**config.mk**
```make
export PLATFORM = asap7
export DESIGN_NAME = control_unit_seq_flat
export DESIGN_NICKNAME = d
export VERILOG_FILES = /design/src/rtl/control_unit_seq_pkg.sv /design/src/rtl/control_unit_seq_if.sv /design/src/rtl/ctrl_decode_comb.sv /design/src/rtl/control_unit_seq.sv /design/src/flat_wrapper.sv
export SDC_FILE = /design/constraint.sdc
export NUM_CORES = 1
export LEC_CHECK = 0
export BUFFER_PORTS_ARGS = -buffer_cell BUFx2_ASAP7_75t_R
export CELL_PAD_IN_SITES_DETAIL_PLACEMENT = 0
export CELL_PAD_IN_SITES_GLOBAL_PLACEMENT = 1
export CORE_MARGIN = 2.5
export CORE_UTILIZATION = 33
export CORNER = BC
export CTS_BUF_LIST = BUFx2_ASAP7_75t_R
export DETAILED_ROUTE_END_ITERATION = 12
export PLACE_DENSITY = 0.78
export SLEW_MARGIN = 15
export SYNTH_ARGS = -nofsm -noshare
export SYNTH_HDL_FRONTEND = slang
export SYNTH_SLANG_ARGS = --single-unit
```
**constraint.sdc**
```tcl
# times in ps, capacitances in fF
create_clock -name clk -period 185 [get_ports clk]
set_clock_uncertainty 20 [all_clocks]
set_input_delay 9.25 -clock clk [delete_from_list [all_inputs] [get_ports clk]]
set_output_delay 9.25 -clock clk [all_outputs]
set_load 10 [all_outputs]
```
**src/rtl/control_unit_seq_pkg.sv**
```systemverilog
// Oryx control bundle types and opcode map.
// Shared by the combinational and registered decoders.
package oryx_ctrl_pkg;

  localparam logic [5:0] OPC_RALU = 6'h00;
  localparam logic [5:0] OPC_IADD = 6'h02;
  localparam logic [5:0] OPC_POP  = 6'h03;
  localparam logic [5:0] OPC_PUSH = 6'h04;
  localparam logic [5:0] OPC_BEQ  = 6'h05;
  localparam logic [5:0] OPC_JMP  = 6'h06;
  localparam logic [5:0] OPC_FLOP = 6'h08;

  // Widest ALU op field any instance may use.
  localparam int ALU_W_MAX = 8;

  localparam logic [ALU_W_MAX-1:0] ALU_ADD = ALU_W_MAX'(0);
  localparam logic [ALU_W_MAX-1:0] ALU_SUB = ALU_W_MAX'(1);

  typedef struct packed {
    logic                 i_r;
    logic                 write_reg_en;
    logic                 regfile_src_oalu_st;
    logic [ALU_W_MAX-1:0] alu_inst;
    logic                 jump;
    logic                 wr_en_stk;
    logic                 br_inst;
    logic [1:0]           flopinst;
    logic                 fen;
  } ctrl_bundle_t;

  function automatic logic is_branch(
    input logic [5:0] opc
  );
    return (opc == OPC_JMP) || (opc == OPC_BEQ);
  endfunction

endpackage

```
**src/rtl/control_unit_seq_if.sv**
```systemverilog
// Fetch-to-decode handshake plus the decoded
// control bundle presented to execute.
interface control_unit_seq_if #(
  parameter int IR_W  = 32,
  parameter int ALU_W = 4
);

  logic             in_valid;
  logic             in_ready;
  logic [IR_W-1:0]  ir;
  logic             stall;
  logic             out_valid;
  logic             i_r;
  logic             write_reg_en;
  logic             regfile_src_oalu_st;
  logic [ALU_W-1:0] ALU_inst;
  logic             jump;
  logic             wr_en_stk;
  logic             br_inst;
  logic [1:0]       flopinst;
  logic             fen;
  logic             fp_busy;
  logic             illegal;

  modport slave (
    input  in_valid, ir, stall,
    output in_ready, out_valid, i_r,
    output write_reg_en, regfile_src_oalu_st,
    output ALU_inst, jump, wr_en_stk,
    output br_inst, flopinst, fen,
    output fp_busy, illegal
  );

  modport master (
    output in_valid, ir, stall,
    input  in_ready, out_valid, i_r,
    input  write_reg_en, regfile_src_oalu_st,
    input  ALU_inst, jump, wr_en_stk,
    input  br_inst, flopinst, fen,
    input  fp_busy, illegal
  );

endinterface

```
**src/rtl/ctrl_decode_comb.sv**
```systemverilog
// Pure combinational Oryx opcode decoder.
// Unknown opcodes give an all-zero bundle.
module ctrl_decode_comb
  import oryx_ctrl_pkg::*;
#(
  parameter int IR_W  = 32,
  parameter int ALU_W = 4
) (
  input  logic [IR_W-1:0] ir,
  output ctrl_bundle_t    ctrl,
  output logic            illegal
);

  logic [5:0] opc;
  logic       unused_ir;

  assign opc       = ir[IR_W-1 -: 6];
  assign unused_ir = ^ir;

  always_comb begin
    ctrl    = '0;
    illegal = 1'b0;
    unique case (1'b1)
      (opc == OPC_RALU): begin
        ctrl.write_reg_en = 1'b1;
        ctrl.alu_inst     = ALU_W_MAX'(ir[ALU_W-1:0]);
      end
      (opc == OPC_IADD): begin
        ctrl.i_r          = 1'b1;
        ctrl.write_reg_en = 1'b1;
        ctrl.alu_inst     = ALU_ADD;
      end
      (opc == OPC_POP): begin
        ctrl.i_r                 = 1'b1;
        ctrl.write_reg_en        = 1'b1;
        ctrl.regfile_src_oalu_st = 1'b1;
      end
      (opc == OPC_PUSH): begin
        ctrl.wr_en_stk = 1'b1;
      end
      (opc == OPC_BEQ): begin
        ctrl.br_inst  = 1'b1;
        ctrl.alu_inst = ALU_SUB;
      end
      (opc == OPC_JMP): begin
        ctrl.jump = 1'b1;
      end
      (opc == OPC_FLOP): begin
        ctrl.fen          = 1'b1;
        ctrl.write_reg_en = 1'b1;
        ctrl.flopinst     = ir[1:0];
      end
      default: begin
        illegal = 1'b1;
      end
    endcase
  end

endmodule

```
**src/rtl/control_unit_seq.sv**
```systemverilog
// Registered Oryx decoder with FPU occupancy stall,
// branch shadow squash and illegal-opcode pulse.
module control_unit_seq
  import oryx_ctrl_pkg::*;
#(
  parameter int IR_W      = 32,
  parameter int ALU_W     = 4,
  parameter int FLOP_LAT  = 3,
  parameter int BR_SHADOW = 1
) (
  input logic               clk,
  input logic               rst_n,
  control_unit_seq_if.slave bus
);

  localparam int BW = (FLOP_LAT > 1) ?
                      $clog2(FLOP_LAT) : 1;

  if (FLOP_LAT < 1 || FLOP_LAT > 15) begin : g_bad_lat
    $error("FLOP_LAT must be 1..15");
  end
  if (BR_SHADOW < 0 || BR_SHADOW > 3) begin : g_bad_shd
    $error("BR_SHADOW must be 0..3");
  end
  if (ALU_W < 1 || ALU_W > ALU_W_MAX) begin : g_bad_alu
    $error("ALU_W out of range");
  end

  ctrl_bundle_t  dec;
  ctrl_bundle_t  ctrl_q;
  logic          dec_illegal;
  logic          ill_q;
  logic          vld_q;
  logic          up_q;
  logic [BW-1:0] busy_q;
  logic [1:0]    shd_q;
  logic [5:0]    opc;
  logic          fp_busy;
  logic          accept;
  logic          squash;
  logic          live;
  logic          unused_alu;

  ctrl_decode_comb #(
    .IR_W  (IR_W),
    .ALU_W (ALU_W)
  ) u_dec (
    .ir      (bus.ir),
    .ctrl    (dec),
    .illegal (dec_illegal)
  );

  assign opc          = bus.ir[IR_W-1 -: 6];
  assign fp_busy      = (busy_q != '0);
  assign bus.in_ready = up_q & ~bus.stall & ~fp_busy;
  assign accept       = bus.in_valid & bus.in_ready;
  assign squash       = accept & (shd_q != 2'd0);
  assign live         = accept & ~squash;

  always_ff @(posedge clk or negedge rst_n) begin
    if (!rst_n) begin
      up_q   <= 1'b0;
      busy_q <= '0;
      shd_q  <= 2'd0;
      vld_q  <= 1'b0;
      ill_q  <= 1'b0;
      ctrl_q <= '0;
    end else begin
      up_q <= 1'b1;
      // FPU occupancy keeps draining through a stall.
      if (live && opc == OPC_FLOP)
        busy_q <= BW'(FLOP_LAT - 1);
      else if (fp_busy)
        busy_q <= busy_q - BW'(1);
      if (!bus.stall) begin
        if (squash)
          shd_q <= shd_q - 2'd1;
        else if (live && is_branch(opc))
          shd_q <= 2'(BR_SHADOW);
        vld_q  <= live;
        ill_q  <= live & dec_illegal;
        ctrl_q <= live ? dec : '0;
      end
    end
  end

  assign bus.out_valid           = vld_q;
  assign bus.illegal             = ill_q;
  assign bus.fp_busy             = fp_busy;
  assign bus.i_r                 = ctrl_q.i_r;
  assign bus.write_reg_en        = ctrl_q.write_reg_en;
  assign bus.regfile_src_oalu_st = ctrl_q.regfile_src_oalu_st;
  assign bus.ALU_inst            = ctrl_q.alu_inst[ALU_W-1:0];
  assign bus.jump                = ctrl_q.jump;
  assign bus.wr_en_stk           = ctrl_q.wr_en_stk;
  assign bus.br_inst             = ctrl_q.br_inst;
  assign bus.flopinst            = ctrl_q.flopinst;
  assign bus.fen                 = ctrl_q.fen;
  assign unused_alu              = ^ctrl_q.alu_inst;

endmodule

```
**src/flat_wrapper.sv**
```systemverilog
// flat-port wrapper written by rule: the top's interface ports become plain ports
module control_unit_seq_flat import oryx_ctrl_pkg::*;
#(
  parameter int IR_W      = 32,
  parameter int ALU_W     = 4,
  parameter int FLOP_LAT  = 3,
  parameter int BR_SHADOW = 1
)
  (clk, rst_n, bus_in_valid, bus_ir, bus_stall, bus_in_ready, bus_out_valid, bus_i_r, bus_write_reg_en, bus_regfile_src_oalu_st, bus_ALU_inst, bus_jump, bus_wr_en_stk, bus_br_inst, bus_flopinst, bus_fen, bus_fp_busy, bus_illegal);
  control_unit_seq_if #(.IR_W(IR_W), .ALU_W(ALU_W)) bus_i ();
  input logic clk;
  input logic rst_n;
  input wire logic [$bits(bus_i.in_valid)-1:0] bus_in_valid;
  input wire logic [$bits(bus_i.ir)-1:0] bus_ir;
  input wire logic [$bits(bus_i.stall)-1:0] bus_stall;
  output wire logic [$bits(bus_i.in_ready)-1:0] bus_in_ready;
  output wire logic [$bits(bus_i.out_valid)-1:0] bus_out_valid;
  output wire logic [$bits(bus_i.i_r)-1:0] bus_i_r;
  output wire logic [$bits(bus_i.write_reg_en)-1:0] bus_write_reg_en;
  output wire logic [$bits(bus_i.regfile_src_oalu_st)-1:0] bus_regfile_src_oalu_st;
  output wire logic [$bits(bus_i.ALU_inst)-1:0] bus_ALU_inst;
  output wire logic [$bits(bus_i.jump)-1:0] bus_jump;
  output wire logic [$bits(bus_i.wr_en_stk)-1:0] bus_wr_en_stk;
  output wire logic [$bits(bus_i.br_inst)-1:0] bus_br_inst;
  output wire logic [$bits(bus_i.flopinst)-1:0] bus_flopinst;
  output wire logic [$bits(bus_i.fen)-1:0] bus_fen;
  output wire logic [$bits(bus_i.fp_busy)-1:0] bus_fp_busy;
  output wire logic [$bits(bus_i.illegal)-1:0] bus_illegal;
  assign bus_i.in_valid = bus_in_valid;
  assign bus_i.ir = bus_ir;
  assign bus_i.stall = bus_stall;
  assign bus_in_ready = bus_i.in_ready;
  assign bus_out_valid = bus_i.out_valid;
  assign bus_i_r = bus_i.i_r;
  assign bus_write_reg_en = bus_i.write_reg_en;
  assign bus_regfile_src_oalu_st = bus_i.regfile_src_oalu_st;
  assign bus_ALU_inst = bus_i.ALU_inst;
  assign bus_jump = bus_i.jump;
  assign bus_wr_en_stk = bus_i.wr_en_stk;
  assign bus_br_inst = bus_i.br_inst;
  assign bus_flopinst = bus_i.flopinst;
  assign bus_fen = bus_i.fen;
  assign bus_fp_busy = bus_i.fp_busy;
  assign bus_illegal = bus_i.illegal;
  control_unit_seq #(.IR_W(IR_W), .ALU_W(ALU_W), .FLOP_LAT(FLOP_LAT), .BR_SHADOW(BR_SHADOW)) u_core (.clk(clk), .rst_n(rst_n), .bus(bus_i));
endmodule
```
**asap7_excerpts/config.mk**
```make
# Some lines of asap7/config.mk
# A value set with ?= is a default, which the design's own settings replace.
export DONT_USE_CELLS          = *x1p*_ASAP7* *xp*_ASAP7*
export DONT_USE_CELLS          += SDF* ICG*
export MIN_ROUTING_LAYER       ?= M2
export MIN_CLK_ROUTING_LAYER   ?= M4
export MAX_ROUTING_LAYER       ?= M7
```
**asap7_excerpts/tech.lef**
```lef
# Some lines of asap7/lef/asap7_tech_1x_201209.lef
LAYER M1
  TYPE ROUTING ;
  DIRECTION VERTICAL ;
  PITCH 0.036 ;
  WIDTH 0.018 ;
END M1
LAYER M2
  TYPE ROUTING ;
  DIRECTION HORIZONTAL ;
  WIDTH 0.018 ;
  PITCH 0.045 0.036 ;
END M2
LAYER M3
  TYPE ROUTING ;
  DIRECTION VERTICAL ;
  PITCH 0.036 ;
  WIDTH 0.018 ;
END M3
LAYER M4
  TYPE ROUTING ;
  DIRECTION HORIZONTAL ;
  PITCH 0.048 ;
  WIDTH 0.024 ;
END M4
LAYER M5
  TYPE ROUTING ;
  DIRECTION VERTICAL ;
  PITCH 0.048 ;
  WIDTH 0.024 ;
END M5
LAYER M6
  TYPE ROUTING ;
  DIRECTION HORIZONTAL ;
  PITCH 0.064 ;
  WIDTH 0.032 ;
END M6
LAYER M7
  TYPE ROUTING ;
  DIRECTION VERTICAL ;
  PITCH 0.064 ;
  WIDTH 0.032 ;
  TYPE ROUTING ;
  DIRECTION VERTICAL ;
END M7
# Some lines of asap7/lef/asap7sc7p5t_28_R_1x_220121a.lef
SITE asap7sc7p5t
  CLASS CORE ;
  SIZE 0.054 BY 0.270 ;
END asap7sc7p5t
```
**asap7_excerpts/setRC.tcl**
```tcl
# Some lines of asap7/setRC.tcl
# kohm/um and fF/um, for estimates until the routed wires are extracted.
set_layer_rc -layer M2 -resistance 4.62311E-02 -capacitance 1.84542E-01
set_layer_rc -layer M3 -resistance 3.63251E-02 -capacitance 1.53955E-01
set_layer_rc -layer M4 -resistance 2.03083E-02 -capacitance 1.89434E-01
set_layer_rc -layer M5 -resistance 1.93005E-02 -capacitance 1.71593E-01
set_layer_rc -layer M6 -resistance 1.18619E-02 -capacitance 1.76146E-01
set_layer_rc -layer M7 -resistance 1.25311E-02 -capacitance 1.47030E-01
set_wire_rc -signal -resistance 3.23151E-02 -capacitance 1.73323E-01
set_wire_rc -clock -resistance 5.13971E-02 -capacitance 1.44549E-01
```
**asap7_excerpts/cells.lib**
```liberty
/* An excerpt, not the whole library; the values are those that the flow read. Cells: for some kinds
   of gate, the type with the most instances after synthesis of run 1. Some cells of the worst setup
   path after layout of run 1 are included. Some of that path's arcs have their delay table, with
   only the index points near the path's slews and loads. Where several tables fit an arc's edges,
   the slowest sets its delay; tables that set no delay on this path are left out. All files have
   the units and conditions of the first. Other cells, attributes and tables are omitted. */
/* asap7/lib/NLDM/asap7sc7p5t_AO_RVT_FF_nldm_211120.lib.gz */
library (asap7sc7p5t_AO_RVT_FF_nldm_211120) {
  delay_model : table_lookup;
  capacitive_load_unit (1,ff);
  leakage_power_unit : "1pW";
  time_unit : "1ps";
  voltage_unit : "1V";
  input_threshold_pct_fall : 50;
  input_threshold_pct_rise : 50;
  nom_temperature : 0;
  nom_voltage : 0.77;
  output_threshold_pct_fall : 50;
  output_threshold_pct_rise : 50;
  slew_lower_threshold_pct_fall : 10;
  slew_lower_threshold_pct_rise : 10;
  slew_upper_threshold_pct_fall : 90;
  slew_upper_threshold_pct_rise : 90;
  operating_conditions (PVT_0P77V_0C) {
    process : 1;
    temperature : 0;
    voltage : 0.77;
  }
  lu_table_template (delay_template_7x7_x1) {
    variable_1 : input_net_transition;
    variable_2 : total_output_net_capacitance;
  }
  cell (AO32x1_ASAP7_75t_R) {
    area : 0.11664;
    leakage_power () {
      value : 81.0493;
    }
    pin (Y) {
      direction : output;
      function : "(A1 * A2 * A3) + (B1 * B2)";
    }
    pin (A1) {
      direction : input;
      capacitance : 0.555933;
      rise_capacitance : 0.551033;
      fall_capacitance : 0.555933;
    }
    pin (A2) {
      direction : input;
      capacitance : 0.469737;
      rise_capacitance : 0.469737;
      fall_capacitance : 0.466388;
    }
    pin (A3) {
      direction : input;
      capacitance : 0.517448;
      rise_capacitance : 0.517448;
      fall_capacitance : 0.513832;
    }
    pin (B1) {
      direction : input;
      capacitance : 0.485909;
      rise_capacitance : 0.485159;
      fall_capacitance : 0.485909;
    }
    pin (B2) {
      direction : input;
      capacitance : 0.443089;
      rise_capacitance : 0.443089;
      fall_capacitance : 0.437955;
    }
  }
  cell (AO32x2_ASAP7_75t_R) {
    area : 0.13122;
    pin (Y) {
      direction : output;
      function : "(A1 * A2 * A3) + (B1 * B2)";
      timing () {
        related_pin : "A2";
        timing_sense : positive_unate;
        timing_type : combinational;
        when : "(A1 * A3 * !B1 * !B2)";
        cell_rise (delay_template_7x7_x1) {
          index_1 ("5, 10");
          index_2 ("1.44, 2.88, 5.76");
          values ( \
            "20.7627, 23.6423, 28.4363", \
            "21.8246, 24.7053, 29.487" \
          );
        }
      }
    }
    pin (A1) {
      direction : input;
      capacitance : 0.561922;
      rise_capacitance : 0.557314;
      fall_capacitance : 0.561922;
    }
    pin (A2) {
      direction : input;
      capacitance : 0.469544;
      rise_capacitance : 0.469544;
      fall_capacitance : 0.466521;
    }
    pin (A3) {
      direction : input;
      capacitance : 0.517215;
      rise_capacitance : 0.517215;
      fall_capacitance : 0.513595;
    }
    pin (B1) {
      direction : input;
      capacitance : 0.487359;
      rise_capacitance : 0.487359;
      fall_capacitance : 0.487201;
    }
    pin (B2) {
      direction : input;
      capacitance : 0.443631;
      rise_capacitance : 0.443631;
      fall_capacitance : 0.438858;
    }
  }
}
/* asap7/lib/NLDM/asap7sc7p5t_INVBUF_RVT_FF_nldm_220122.lib.gz */
library (asap7sc7p5t_INVBUF_RVT_FF_nldm_211120) {
  lu_table_template (delay_template_7x7_x1) {
    variable_1 : input_net_transition;
    variable_2 : total_output_net_capacitance;
  }
  cell (BUFx3_ASAP7_75t_R) {
    area : 0.08748;
    pin (Y) {
      direction : output;
      function : "A";
      timing () {
        related_pin : "A";
        timing_sense : positive_unate;
        timing_type : combinational;
        cell_rise (delay_template_7x7_x1) {
          index_1 ("10, 20, 40");
          index_2 ("1.44, 2.88");
          values ( \
            "13.1278, 14.7776", \
            "15.8255, 17.495", \
            "19.397, 21.1285" \
          );
        }
      }
    }
    pin (A) {
      direction : input;
      capacitance : 0.693513;
      rise_capacitance : 0.693366;
      fall_capacitance : 0.693513;
    }
  }
  cell (INVx1_ASAP7_75t_R) {
    area : 0.04374;
    leakage_power () {
      value : 32.6162;
    }
    pin (Y) {
      direction : output;
      function : "!A";
    }
    pin (A) {
      direction : input;
      capacitance : 0.683716;
      rise_capacitance : 0.683678;
      fall_capacitance : 0.683716;
    }
  }
}
/* asap7/lib/NLDM/asap7sc7p5t_SIMPLE_RVT_FF_nldm_211120.lib.gz */
library (asap7sc7p5t_SIMPLE_RVT_FF_nldm_250407) {
  lu_table_template (delay_template_7x7) {
    variable_1 : input_net_transition;
    variable_2 : total_output_net_capacitance;
  }
  cell (AND2x4_ASAP7_75t_R) {
    area : 0.1458;
    pin (Y) {
      direction : output;
      function : "(A * B)";
      timing () {
        related_pin : "A";
        timing_sense : positive_unate;
        timing_type : combinational;
        cell_rise (delay_template_7x7) {
          index_1 ("5, 10");
          index_2 ("2.88, 5.76, 11.52");
          values ( \
            "14.1591, 16.6576, 20.9702", \
            "15.1338, 17.6328, 21.9474" \
          );
        }
      }
    }
    pin (A) {
      direction : input;
      capacitance : 1.12829;
      rise_capacitance : 1.12829;
      fall_capacitance : 1.10568;
    }
    pin (B) {
      direction : input;
      capacitance : 1.0873;
      rise_capacitance : 1.08537;
      fall_capacitance : 1.0873;
    }
  }
  cell (AND3x2_ASAP7_75t_R) {
    area : 0.10206;
    pin (Y) {
      direction : output;
      function : "(A * B * C)";
      timing () {
        related_pin : "C";
        timing_sense : positive_unate;
        timing_type : combinational;
        cell_rise (delay_template_7x7) {
          index_1 ("5, 10, 20");
          index_2 ("1.44, 2.88, 5.76");
          values ( \
            "20.8595, 23.7911, 28.6501", \
            "21.5565, 24.4839, 29.3456", \
            "22.8341, 25.763, 30.6164" \
          );
        }
      }
    }
    pin (A) {
      direction : input;
      capacitance : 0.654126;
      rise_capacitance : 0.653265;
      fall_capacitance : 0.654126;
    }
    pin (B) {
      direction : input;
      capacitance : 0.612335;
      rise_capacitance : 0.612335;
      fall_capacitance : 0.60135;
    }
    pin (C) {
      direction : input;
      capacitance : 0.645518;
      rise_capacitance : 0.645518;
      fall_capacitance : 0.633676;
    }
  }
  cell (AND5x2_ASAP7_75t_R) {
    area : 0.2916;
    pin (Y) {
      direction : output;
      function : "(A * B * C * D * E)";
      timing () {
        related_pin : "A";
        timing_sense : positive_unate;
        timing_type : combinational;
        cell_rise (delay_template_7x7) {
          index_1 ("10, 20");
          index_2 ("5.76, 11.52");
          values ( \
            "30.2261, 39.3147", \
            "32.7199, 41.7832" \
          );
        }
      }
    }
    pin (A) {
      direction : input;
      capacitance : 1.08663;
      rise_capacitance : 1.08328;
      fall_capacitance : 1.08663;
    }
    pin (B) {
      direction : input;
      capacitance : 1.0386;
      rise_capacitance : 1.0386;
      fall_capacitance : 1.00759;
    }
    pin (C) {
      direction : input;
      capacitance : 1.07039;
      rise_capacitance : 1.07039;
      fall_capacitance : 1.03911;
    }
    pin (D) {
      direction : input;
      capacitance : 1.03709;
      rise_capacitance : 1.03709;
      fall_capacitance : 1.00225;
    }
    pin (E) {
      direction : input;
      capacitance : 1.02537;
      rise_capacitance : 1.02537;
      fall_capacitance : 0.990492;
    }
  }
}
/* asap7/lib/NLDM/asap7sc7p5t_SEQ_RVT_FF_nldm_220123.lib */
library (asap7sc7p5t_SEQ_RVT_FF_nldm_220123) {
  lu_table_template (delay_template_7x7) {
    variable_1 : input_net_transition;
    variable_2 : total_output_net_capacitance;
  }
  cell (DFFASRHQNx1_ASAP7_75t_R) {
    area : 0.37908;
    leakage_power () {
      value : 190.671;
    }
    pin (QN) {
      direction : output;
      function : "IQN";
      timing () {
        related_pin : "CLK";
        timing_sense : non_unate;
        timing_type : rising_edge;
        cell_rise (delay_template_7x7) {
          index_1 ("10, 20, 40");
          index_2 ("1.44, 2.88, 5.76");
          values ( \
            "42.001, 47.8334, 57.5094", \
            "44.7092, 50.5411, 60.2201", \
            "48.6359, 54.4694, 64.1477" \
          );
        }
      }
    }
    pin (CLK) {
      direction : input;
      capacitance : 0.503152;
      rise_capacitance : 0.503152;
      fall_capacitance : 0.502958;
    }
    pin (D) {
      direction : input;
      capacitance : 0.623429;
      rise_capacitance : 0.623429;
      fall_capacitance : 0.620511;
    }
    pin (RESETN) {
      direction : input;
      capacitance : 0.802909;
      rise_capacitance : 0.802909;
      fall_capacitance : 0.800303;
    }
    pin (SETN) {
      direction : input;
      capacitance : 1.16446;
      rise_capacitance : 1.16211;
      fall_capacitance : 1.16446;
    }
    ff (IQN,IQNN) {
      clear : "!SETN";
      clocked_on : "CLK";
      next_state : "!D";
      preset : "!RESETN";
    }
  }
}
```
# [Yosys cells after proc, flatten, opt, wreduce, memory -nomap -nowiden]
# Index checks and enable logic that the tools add are counted.
[op_classes] bitwise_logic=9 muxes=14 reduce_logical=12 addsub=2 eq_ne=6
[op_table] operator="$eq A6 B3 Y1 const B" n=3
[op_table] operator="$mux W17" n=1
[op_table] operator="$eq A6 B2 Y1 const B" n=2
[op_table] operator="$mux W2" n=4
[op_table] operator="$pmux W4 S2" n=1
[op_table] operator="$reduce_bool A2 Y1" n=4
[op_table] operator="$mux W1" n=7
[op_table] operator="$reduce_or A7 Y1" n=1
[op_table] operator="$and A1 B1 Y1" n=6
[op_table] operator="$eq A6 B4 Y1 const B" n=1
[op_table] operator="$logic_not A6 Y1" n=1
[op_table] operator="$reduce_or A4 Y1" n=1
[op_table] operator="$sub A2 B1 Y2 const B" n=2
[op_table] operator="$mux W3" n=1
[op_table] operator="$not A1 Y1" n=3
[op_table] operator="$logic_and A1 B1 Y1" n=2
[op_table] operator="$reduce_and A2 Y1" n=1
[op_table] operator="$reduce_or A2 Y1" n=1
[op_table] operator="$logic_or A1 B1 Y1" n=1
[word_totals] word_cells=57 regBits=20

# [Logic depth before layout (Yosys ltp)]
# Gate-level depths: netlist of run 1.
[logic_depth] ltp_word=10 depth_mapped=5 mapped_depth_nobuf=4

# [Cells and area by module]
# From an unflattened synthesis of run 1, not the netlist that was laid out.
[unflattened] hier_cells=107 area_unflattened_um2=15.324
[by_module_without_submodules] module="control_unit_seq" n_inst=1 area_each_um2=12.480 cells_each=75
[by_module_without_submodules] module="ctrl_decode_comb" n_inst=1 area_each_um2=2.843 cells_each=32

# [Worst setup path before layout of run 1]
# Ideal clock, no wire load.
[synth_path] kind="register -> register" startpoint="register u_core.shd_q[0]" endpoint="register u_core.ctrl_q, in the netlist u_core.bus.ALU_inst[1]" synth_period_minus_slack_ps=190.4 setup_slack_ps=-5.4 stages_incl_launch_ff=6 required_time_ps=150.1 setup_time_ps=14.9 arrival_ps=155.4 path_cell_list="DFFASRHQNx1 > AND3x1 > AND5x2 > BUFx6f > AND2x4 > AO32x2"
[synth_via] elab_chain_cells=5
[synth_rtl] element="start: declaration" line_no="control_unit_seq.sv:36" text="logic [1:0] shd_q;"
[synth_rtl] element="start signal: assignment" line_no="control_unit_seq.sv:77" text="shd_q <= shd_q - 2'd1;"
[synth_rtl] element="start signal: assignment" line_no="control_unit_seq.sv:79" text="shd_q <= 2'(BR_SHADOW);"
[synth_rtl] element="$reduce_bool A2 Y1" line_no="control_unit_seq.sv:57" text="assign squash = accept & (shd_q != 2'd0);"
[synth_rtl] element="$and A1 B1 Y1" line_no="control_unit_seq.sv:57"
[synth_rtl] element="$not A1 Y1" line_no="control_unit_seq.sv:58" text="assign live = accept & ~squash;"
[synth_rtl] element="$and A1 B1 Y1" line_no="control_unit_seq.sv:58"
[synth_rtl] element="$mux W17" line_no="control_unit_seq.sv:82" text="ctrl_q <= live ? dec : '0;"
[synth_rtl] element="end signal: assignment" line_no="control_unit_seq.sv:82"
[synth_rtl] element="end: declaration" line_no="control_unit_seq.sv:30" text="ctrl_bundle_t ctrl_q;"
# Every way passes these cells.
# A chain may end at the register's enable or synchronous reset.

# [Final worst setup path of run 1]
[layout_path] startpoint="register u_core.shd_q[0]" endpoint="register u_core.ctrl_q, in the netlist u_core.bus.flopinst[0]"
# The elaborated chain is that of the path after synthesis.

# [Cells and area after synthesis of run 1, for the excerpt's cell types]
[synth_cell_usage] cell="INVx1" n=24 area_um2=1.050
[synth_cell_usage] cell="DFFASRHQNx1" n=20 area_um2=7.582
[synth_cell_usage] cell="AO32x1" n=8 area_um2=0.933
[synth_cell_usage] cell="AO32x2" n=5 area_um2=0.656
[synth_cell_usage] cell="AND2x4" n=2 area_um2=0.292
[synth_cell_usage] cell="AND5x2" n=1 area_um2=0.292
[synth_cell_usage] cell="BUFx3" n=1 area_um2=0.087
[synth_cell_usage] cell="other types (19)" n=31 area_um2=3.280
[synth_cell_usage] cell="total" n=92 area_um2=14.172

# [Cell delays on the worst setup path of the routed design of run 1]
# With extracted wires. A load is pins plus wire; the timer also models wire resistance, so a delay can differ from the table's value at that load.
[layout_launch] kind="register -> register" launch_clk_at_ps=34.8
[layout_arcs] cell="DFFASRHQNx1" pins="CLK -> QN" edge_in_out="rise -> rise" wire_delay_in_ps=0.0 in_slew_ps=26.2 load_fF=1.62 cell_delay_ps=46.6
[layout_arcs] cell="AND3x2" pins="C -> Y" edge_in_out="rise -> rise" wire_delay_in_ps=0.2 in_slew_ps=19.6 load_fF=2.83 cell_delay_ps=25.4
[layout_arcs] cell="AND5x2" pins="A -> Y" edge_in_out="rise -> rise" wire_delay_in_ps=0.4 in_slew_ps=14.8 load_fF=3.86 cell_delay_ps=28.3
[layout_arcs] cell="BUFx3" pins="A -> Y" edge_in_out="rise -> rise" wire_delay_in_ps=0.4 in_slew_ps=19.2 load_fF=2.52 cell_delay_ps=16.8
[layout_arcs] cell="AND2x4" pins="A -> Y" edge_in_out="rise -> rise" wire_delay_in_ps=0.2 in_slew_ps=8.7 load_fF=1.05 cell_delay_ps=13.3
[layout_arcs] cell="AO32x2" pins="A2 -> Y" edge_in_out="rise -> rise" wire_delay_in_ps=0.1 in_slew_ps=5.9 load_fF=0.70 cell_delay_ps=19.5
[layout_path_end] arrival_ps=185.9 required_time_ps=187.0 setup_slack_ps=1.1

==> impl_metrics.csv, run 1 <==
group,metric,value,unit
sta,tightest_slew,67.1,ps
sta,setup-tns-final,0,ps
min_path,hp-class,"input pin to flip-flop",
drt,wirelength,366,µm
sta,slew_viol_final,0,
power,power.switching,0.0978,mW
power,irDropWorstVdd,3520,µV
die,fp-row-count,23,
layout,nets,230,
clock_tree,cts_root_buf,"BUFx2",
yosys,synth_top_area_cell,"DFFASRHQNx1",
placement,gp_congestion,0.500,
setup_path,cp_top_family,"simple AND/OR/NAND/NOR gates",
placement,dpl_worst_slack,2.90,ps
layout,layout_common_cells,"71 x BUFx2, 24 x INVx1, 21 x TIEHIx1",
yosys,synth_area,14.2,µm²
setup_path,arrival,186,ps
power,power-per-cell-area,11300,mW/mm²
clock_tree,cts_buffer_depth,2,
yosys,synth_cell_types,26,
drt,drc_errors,0,
yosys,synth-seq-area-share,0.535,
grt,grt_usage,0.0341,
die,fp.dieH,11.6,µm
layout,layout_commonest_cell,"BUFx2",
clock_tree,cts_made_buffers,3,
clock_tree,clk_latency,35,ps
power,seqPwrFrac,0.394,
layout,syn_to_final_growth,58.8,%
power,switching_share,0.384,
setup_path,crit_chain,"AND3x2 > AND5x2 > BUFx3 > AND2x4 > AO32x2",
power,cell_internal_pwr,0.157,mW
setup_path,crit_path_start_kind,"flip-flop",
run_status,status,"complete, no violations",
grt,grt_max_degree,21,
setup_path,slowest_delay,47,ps
sta,finalSetupViolations,0,
setup_path,path_buf_inv,1,
setup_path,crit_path_end_kind,"flip-flop",
power,p_clk_frac,0.298,
placement,portBuffers,30,
yosys,yosysWarningCount,1,
die,die_area,133,µm²
drt,first_iter_violations,20,
yosys,yosys.area.top_type_share,0.535,
die,die_w,11.6,µm
die,start_util,0.352,
sta,period_needed,184,ps
grt,grt_pass1_vias,1252,
sta,hold_viol_final,0,
grt,grt-ovfl-total,0,
setup_path,criticalPathCategory,"flip-flop to flip-flop",
placement,hpwl,282,µm
sta,relSlewSlack,0.790,
clock_tree,h-tree-depth,1,
sta,clock.fmax,5.44,GHz
clock_tree,cts.clk_slew.worst_paths,26,ps
setup_path,critPathSlowestCell,"DFFASRHQNx1",
clock_tree,cts.sinks,20,
power,leakage,11.5,nW
yosys,avgSynthCellArea,0.154,µm²
drt,firstDrtPassIters,2,
sta,rsz0062_at_grt,"true",
layout,drive_above_1_share,0.528,
drt,wire_per_inst,1.53,µm
grt,grt_pass1_wl,601,µm
yosys,ys_ff_latch,20,
die,ios,53,
yosys,syn_inst,92,
sta,setup_slack,1.10,ps
yosys,synth.area.top_cells,"DFFASRHQNx1 53%, INVx1 7.4%, AO32x1 6.6%",
flow_run,drv_cap,0,
die,design.core.area,40.2,µm²
setup_path,crit_required,187,ps
sta,fin_crit_sh,0.994,
drt,antenna_left,0,
clock_tree,cts_tree,"built",
power,power_frac_comb,0.307,
drt,via_per_inst,5.27,
drt,num_vias,1259,
layout,insertedDiodeCount,0,
setup_path,cp_max_fo,4,
-- tightest hold or removal path, delay by kind of cell --
kind	cells	cell delay (ps)
AOI/OAI and AO/OA	2	34
buffers and inverters	2	27
-- cell type report --
| cell class | instances | area [µm²] |
|---|---|---|
| tie | 21 | 0.919 |
| sequential | 20 | 7.58 |
| timing repair buffer | 80 | 6.12 |
| clock inverter | 1 | 0.0583 |
| inverter | 24 | 1.05 |
| tap | 46 | 1.34 |
| multi-input combinational | 44 | 5.22 |
| clock buffer | 3 | 0.219 |
| fill | 244 | 17.7 |
-- cells by family after synthesis --
| family | count (synthesis) | synth area share |
|---|---|---|
| other cells | 1 | 0.00309 |
| simple gates | 24 | 0.201 |
| flops | 20 | 0.535 |
| compound gates | 19 | 0.154 |
| xor+xnor | 1 | 0.0113 |
| buf+inv | 27 | 0.0957 |
-- path summary, 6_finish.rpt --
check / end / depth (start not counted) / slack, ps / startpoint
worst max-delay path: u_core.bus.flopinst[0] / 5 / 1 / u_core.shd_q[0]
worst min-delay path: u_core.bus.illegal / 4 / 1 / bus_ir[27]
worst max register to register: u_core.bus.flopinst[0] / 5 / 1 / u_core.shd_q[0]
worst min register to register: u_core.bus.jump / 2 / 27 / u_core.bus.jump
max in group asynchronous: u_core.bus.out_valid / 5 / 123 / rst_n
min in group asynchronous: u_core.bus.ALU_inst[0] / 5 / 5 / rst_n
-- synthesized netlist by cell type --
cell type / count
OR5x1: 2
DFFASRHQNx1: 20
BUFx2: 1
AO21x1: 3
OR3x1: 1
AND4x1: 2
NAND2x1: 4
AOI21x1: 1
OR3x2: 1
NOR3x2: 1
AO21x2: 1
AND5x1: 1
BUFx3: 1
TIEHIx1: 1
NAND3x1: 1
BUFx6f: 1
AND3x1: 3
INVx1: 24
AND5x2: 1
AND2x2: 4
OR4x1: 1
OAI21x1: 1
AND2x4: 2
AO32x1: 8
AO32x2: 5
XOR2x2: 1
-- registers in the layout (all words and copies together), names as in the netlist, 2 cells and up --
name and flops:
u_core.shd_q 2, u_core.bus.flopinst 2, u_core.bus.ALU_inst 4, u_core.busy_q 2
-- per-stage QoR --
stage               std cells  hold WS, ps  utilization  total power [mW]  instance area [µm²]
floorplan                 112        -27.7            -             0.140                 15.0
global placement          193       -0.741        0.471             0.162                 19.0
detailed placement        193       -0.261        0.471             0.163                 19.0
CTS                       238        0.204        0.554             0.254                 22.3
global route              239         1.01        0.559             0.264                 22.5
finish                    239        0.995        0.559             0.254                 22.5
-- layer usage --
layer  part of all wire  up-vias  GRT usage  routed length [µm]
M1                    -      497          -                   -
M7                    0        -          0                   0
M6                    0        0          0                   0
M2                 0.37      679     0.0690                 134
M4                 0.13       15     0.0207                  47
M3                 0.46       68     0.0662                 170
M5                0.036        0     0.0106                  13
-- power by group through the flow --
stage / clock [mW] / sequential (mW) / combinational [mW]
floorplan: 0 / 0.104 / 0.0360
global placement: 0 / 0.103 / 0.0589
detailed placement: 0 / 0.104 / 0.0596
CTS: 0.0776 / 0.100 / 0.0763
global route: 0.0820 / 0.101 / 0.0816
finish: 0.0759 / 0.100 / 0.0781
-- timing repair --
| action | CTS | global route |
|---|---|---|
| setup buffers | 2 | 0 |
| endpoints found under the hold margin | 38 | 1 |
| hold buffers | 39 | 1 |
| resized for setup | 2 | 5 |
| cloned | 0 | 0 |
| endpoints found under the setup margin | 6 | 8 |
| pin swaps | 0 | 5 |
Note: power is estimated with default switching activity, not from simulation.
==> run 2: changes to the inputs <==
- ABC_AREA: not set -> 1
- CAP_MARGIN: not set -> 20
- CORE_UTILIZATION: 33 -> 34
- PLACE_DENSITY: 0.78 -> 0.79
==> run 2 against run 1 <==
Wire length shrank 7.4%. Clock power shrank 10%. Global-route usage fell by 0.19 points. Critical path depth is 2 lower. Synthesized cell count is 16% higher. Register-to-register slack better by 17 ps. Final cell count is 1.7% higher. Flip-flop and latch count is the same. Cell area unchanged. Hold slack better by 1.2 ps. Largest power group is now combinational logic.
==> impl_metrics.csv, run 2 <==
group,metric,value,unit
setup_path,criticalPathCategory,"flip-flop to output port",
placement,hpwl,266,µm
die,fp-row-count,23,
setup_path,cp_top_family,"flip-flops",
setup_path,crit_required,156,ps
yosys,synth_cell_types,18,
yosys,avgSynthCellArea,0.142,µm²
sta,relSlewSlack,0.758,
yosys,syn_inst,107,
drt,num_vias,1196,
grt,grt_usage,0.0322,
setup_path,critPathSlowestCell,"DFFASRHQNx1",
power,irDropWorstVdd,3830,µV
grt,grt_pass1_vias,1181,
yosys,yosysMostFrequentCell,"INVx1",
placement,place_area,19.7,µm²
drt,wire_per_inst,1.40,µm
die,fp.dieH,11.7,µm
die,ios,53,
placement,gp_congestion,0.456,
clock_tree,cts_tree,"built",
sta,hold-worst-slack,2.22,ps
run_status,status,"complete, no violations",
sta,rsz0062_at_grt,"false",
yosys,synth_top_area_cell,"DFFASRHQNx1",
clock_tree,cts.clk_slew.worst_paths,22,ps
clock_tree,cts_made_buffers,3,
yosys,yosys_most_used_dff,"DFFASRHQNx1",
yosys,synth_area,15.2,µm²
yosys,synth-seq-area-share,0.500,
flow_run,drv_cap,0,
yosys,yosysWarningCount,1,
placement,portBuffers,30,
min_path,hp-class,"input pin to flip-flop",
setup_path,arrival,139,ps
clock_tree,clk_latency,33,ps
sta,tightest_slew,77.5,ps
layout,insertedDiodeCount,0,
layout,largest_reg_flops,4,
layout,layout_common_cells,"69 x BUFx2, 23 x INVx1, 21 x TIEHIx1",
die,die_area,136,µm²
sta,clock.fmax,5.95,GHz
clock_tree,h-tree-depth,1,
layout,nets,235,
yosys,yosys.area.top_type_share,0.500,
sta,finalSetupViolations,0,
drt,via_per_inst,4.92,
setup_path,cp_max_fo,3,
placement,dpl_worst_slack,10.8,ps
drt,first_iter_violations,10,
grt,grt-ovfl-total,0,
setup_path,crit_chain,"NAND2x2 > NOR2x2 > BUFx2",
drt,wirelength,339,µm
sta,slew_viol_final,0,
yosys,ys_ff_latch,20,
setup_path,slowest_delay,51,ps
layout,layout_commonest_cell,"BUFx2",
setup_path,path_buf_inv,1,
drt,drc_errors,0,
clock_tree,cts.sinks,20,
grt,grt_pass1_wl,555,µm
drt,firstDrtPassIters,2,
setup_path,crit_path_end_kind,"output port",
clock_tree,cts_setup_buffers,0,
sta,setup_slack,16.8,ps
clock_tree,cts_root_buf,"BUFx2",
sta,hold_viol_final,0,
power,leakage,10.8,nW
die,start_util,0.371,
yosys,synth.area.top_cells,"DFFASRHQNx1 50%, NAND2x1 9.2%, NOR2x1 6.9%",
yosys,async_reset_ff_frac,1.00,
clock_tree,cts_buffer_depth,2,
layout,syn_to_final_growth,48.5,%
die,die_w,11.7,µm
yosys,ys_top_cells_by_count,"23 x INVx1, 20 x DFFASRHQNx1, 16 x NAND2x1, 12 x NOR2x1, 9 x OAI21x1",
sta,period_needed,168,ps
sta,fin_crit_sh,0.909,
setup_path,crit_path_start_kind,"flip-flop",
grt,grt_max_degree,21,
die,design.core.area,40.9,µm²
layout,fin_area,22.5,µm²
layout,drive_above_1_share,0.421,
drt,antenna_left,0,
power,power-per-cell-area,13700,mW/mm²
## run 2: cell types whose count changed in the layout (fill, tap and decap cells not counted), moves of 2 or more
cell / before / now
BUFx3: 10 / 3
AO21x1: 3 / 6
NOR2x1: 0 / 12
NAND2x1: 4 / 15
OAI22x1: 0 / 4
AO32x2: 5 / 0
OR5x1: 2 / 0
NAND2x2: 0 / 3
OAI21x1: 1 / 9
BUFx6f: 2 / 0
BUFx2: 71 / 69
AO32x1: 8 / 0
AND2x2: 4 / 2
## run 2: timing repair
action                                  CTS  global route
endpoints found under the setup margin    0             2
resized for setup                         0             1
hold buffers                             35             1
endpoints found under the hold margin    38             2
## run 2: cell type report
type / count / area, µm²
fill: 237 / 18.4
tie: 21 / 0.919
tap: 46 / 1.34
inverter: 23 / 1.01
multi-input combinational: 61 / 6.37
sequential: 20 / 7.58
clock buffer: 3 / 0.219
timing repair buffer: 69 / 5.07
## run 2: power by group
part,switching (mW),internal [mW],leakage (nW)
registers,0.00630,0.113,2.04
clock network,0.0459,0.0222,0.130
logic,0.0719,0.0499,8.68
total,0.124,0.185,10.8
## run 2: metrics by stage
step	power, mW	TNS [ps]	instances	utilization
2_1_floorplan	0.204	-168	127	-
3_3_place_gp	0.230	0	204	0.480
3_5_place_dp	0.231	0	204	0.480
4_1_cts	0.312	0	242	0.548
5_1_grt	0.323	0	243	0.550
6_report	0.309	0	243	0.550
## run 2: tightest hold or removal path: cells and delay by family
family	cells	cell delay (ps)
buf+inv	1	10
compound gates	1	6
simple gates	4	43
## run 2: worst paths after layout
| kind | startpoint | endpoint | slack, ps | cells after the start |
|---|---|---|---|---|
| max | u_core.busy_q[0] | bus_in_ready | 17 | 3 |
| min | bus_ir[30] | u_core.bus.i_r | 2 | 6 |
| max reg2reg | u_core.up_q | u_core.bus.flopinst[1] | 18 | 5 |
| min reg2reg | u_core.shd_q[1] | u_core.shd_q[1] | 18 | 1 |
| max in group asynchronous | rst_n | u_core.bus.br_inst | 123 | 5 |
| min in group asynchronous | rst_n | u_core.bus.jump | 6 | 5 |
## run 2: cell families after synthesis
group,synth area share
and+or+nand+nor,0.243
buffers and inverters,0.0856
AOI/OAI and AO/OA,0.158
xor gates and xnor gates,0.0106
DFF,0.500
other,0.00288
## run 2: metal layers
metal	up-vias	track usage	share of wire	routed length, µm
M1	483	-	-	-
M5	0	0.0201	0.091	31
M7	-	0	0	0
M3	62	0.0721	0.53	179
M6	0	0	0	0
M2	626	0.0544	0.31	105
M4	25	0.00882	0.065	22
==> run 3: changes to the inputs <==
- ABC_AREA: 1 -> 0
- CORE_UTILIZATION: 34 -> 33
- PLACE_DENSITY: 0.79 -> 0.78
- SETUP_SLACK_MARGIN: not set -> 10.0
==> run 3 against run 2 <==
Wire length increased by 12%. Hold slack improved by 0.25 ps. Largest cell class unchanged. Critical path type is now flip-flop to flip-flop. Final cell count fell by 1.2%. Cell area grew 1.0%. Highest routed layer unchanged. Critical path depth increased by 2. Flip-flop and latch count unchanged. Clock power grew 12%.
==> impl_metrics.csv, run 3 (same netlist as run 1, synthesis figures left out) <==
group,metric,value,unit
layout,largest_reg_flops,4,
setup_path,r2r-start,"u_core.shd_q[1]",
sta,relSlewSlack,0.787,
die,ios,53,
run_status,status,"complete, no violations",
die,design.core.area,40.2,µm²
clock_tree,h-tree-depth,1,
drt,via_per_inst,5.36,
clock_tree,cts_made_buffers,3,
clock_tree,cts_buffer_depth,2,
flow_run,drv_cap,0,
placement,gp_congestion,0.510,
die,start_util,0.352,
min_path,hp-class,"input pin to flip-flop",
clock_tree,clk_latency,35,ps
clock_tree,cts.clk_slew.worst_paths,26,ps
placement,portBuffers,30,
placement,dpl_worst_slack,1.86,ps
drt,antenna_left,0,
drt,wirelength,380,µm
power,irDropWorstVdd,3830,µV
sta,clock.fmax,5.41,GHz
drt,wl_m4,48,µm
layout,insertedDiodeCount,0,
sta,tightest_slew,68.3,ps
die,die_w,11.6,µm
sta,fin_crit_sh,0.999,
grt,grt_pass1_wl,601,µm
layout,layout_commonest_cell,"BUFx2",
layout,layout_common_cells,"69 x BUFx2, 24 x INVx1, 21 x TIEHIx1",
sta,finalSetupViolations,0,
drt,firstDrtPassIters,2,
drt,wl_m3,190,µm
layout,syn_to_final_growth,60.5,%
drt,num_vias,1287,
sta,setup-tns-final,0,ps
placement,hpwl,275,µm
setup_path,crit_path_end_kind,"flip-flop",
sta,rsz0062_at_grt,"true",
drt,wl_m2,126,µm
min_path,hold_path_startpoint,"bus_ir[31]",
setup_path,crit_path_start_kind,"flip-flop",
die,fp.dieH,11.6,µm
layout,drive_above_1_share,0.536,
setup_path,crit_start,"u_core.shd_q[1]",
sta,setup_slack,0.229,ps
power,power-per-cell-area,11300,mW/mm²
drt,drc_errors,0,
drt,wire_per_inst,1.58,µm
clock_tree,cts_root_buf,"BUFx2",
grt,grt_max_degree,21,
sta,slew_viol_final,0,
sta,hold_viol_final,0,
grt,grt-ovfl-total,0,
clock_tree,cts_tree,"built",
clock_tree,cts.sinks,20,
grt,grt_usage,0.0341,
setup_path,cp_max_fo,5,
drt,first_iter_violations,54,
sta,period_needed,185,ps
setup_path,crit_required,190,ps
setup_path,arrival,190,ps
setup_path,criticalPathCategory,"flip-flop to flip-flop",
grt,grt_pass1_vias,1274,
die,die_area,133,µm²
layout,nets,231,
power,leakage,11.6,nW
die,fp-row-count,23,
[run 3: cell types whose count changed in the layout (fill, tap and decap cells not counted), sizes merged, moves of 3 or more]
cell,before,now
AND2,3,6
OAI22,4,0
NOR2,13,0
BUF,72,84
OAI21,9,1
AO32,0,13
NAND2,18,4
[run 3: power by group]
| part | internal (mW) | switching, mW | total (mW) | leakage, nW |
|---|---|---|---|---|
| clock network | 0.0240 | 0.0521 | 0.0760 | 0.163 |
| logic | 0.0353 | 0.0449 | 0.0803 | 9.40 |
| registers | 0.0986 | 0.00171 | 0.100 | 2.02 |
[run 3: worst max-delay path, stage by stage, from the launching register on]
cell and delay (ps):
DFFASRHQNx1 47, AND3x2 26, AND5x2 28, BUFx3 17, AND5x2 23, AO21x2 13
[run 3: path summary, 6_finish.rpt]
| path | to | slack, ps | cells after the start |
|---|---|---|---|
| setup reg to reg | u_core.bus.br_inst | 0.2 | 5 |
| max in group asynchronous | u_core.busy_q[1] | 122 | 5 |
| hold reg to reg | u_core.bus.illegal | 27 | 2 |
| hold / removal | u_core.bus.wr_en_stk | 2 | 4 |
| min in group asynchronous | u_core.bus.wr_en_stk | 4 | 5 |
| setup / recovery | u_core.bus.br_inst | 0.2 | 5 |
[run 3: routing by layer]
layer | vias to the layer above | share of wire | GRT usage
M7 | - | 0 | 0
M6 | 0 | 0 | 0
M5 | 0 | 0.037 | 0.0118
M4 | 14 | 0.13 | 0.0189
M3 | 67 | 0.50 | 0.0696
M2 | 707 | 0.33 | 0.0659
M1 | 499 | - | -
[run 3: repair_timing]
action	CTS	global route
hold buffers	37	0
setup endpoints to repair	5	10
pin swaps	4	9
hold endpoints to repair	38	0
gates resized for setup	4	2
setup buffers	3	3
[run 3: metrics by stage]
| stage | std cells | util | hold slack, ps | area (µm²) | power (mW) |
|---|---|---|---|---|---|
| after global placement | 193 | 0.471 | -0.418 | 19.0 | 0.162 |
| after CTS | 237 | 0.554 | 0.362 | 22.3 | 0.255 |
| after floorplan | 112 | - | -27.7 | 15.0 | 0.140 |
| final | 240 | 0.565 | 2.46 | 22.7 | 0.257 |
| after global routing | 240 | 0.565 | 0.654 | 22.7 | 0.267 |
| after detailed placement | 193 | 0.471 | -0.500 | 19.0 | 0.163 |
[run 3: layout make-up]
type | instances | area (µm²)
flip-flops and latches | 20 | 7.58
repair buffers | 81 | 6.18
inverters | 24 | 1.05
fillers | 216 | 17.5
clock inverters | 1 | 0.0583
well taps | 46 | 1.34
clock buffers | 3 | 0.219
tie cells | 21 | 0.919
multi-input cells | 44 | 5.39
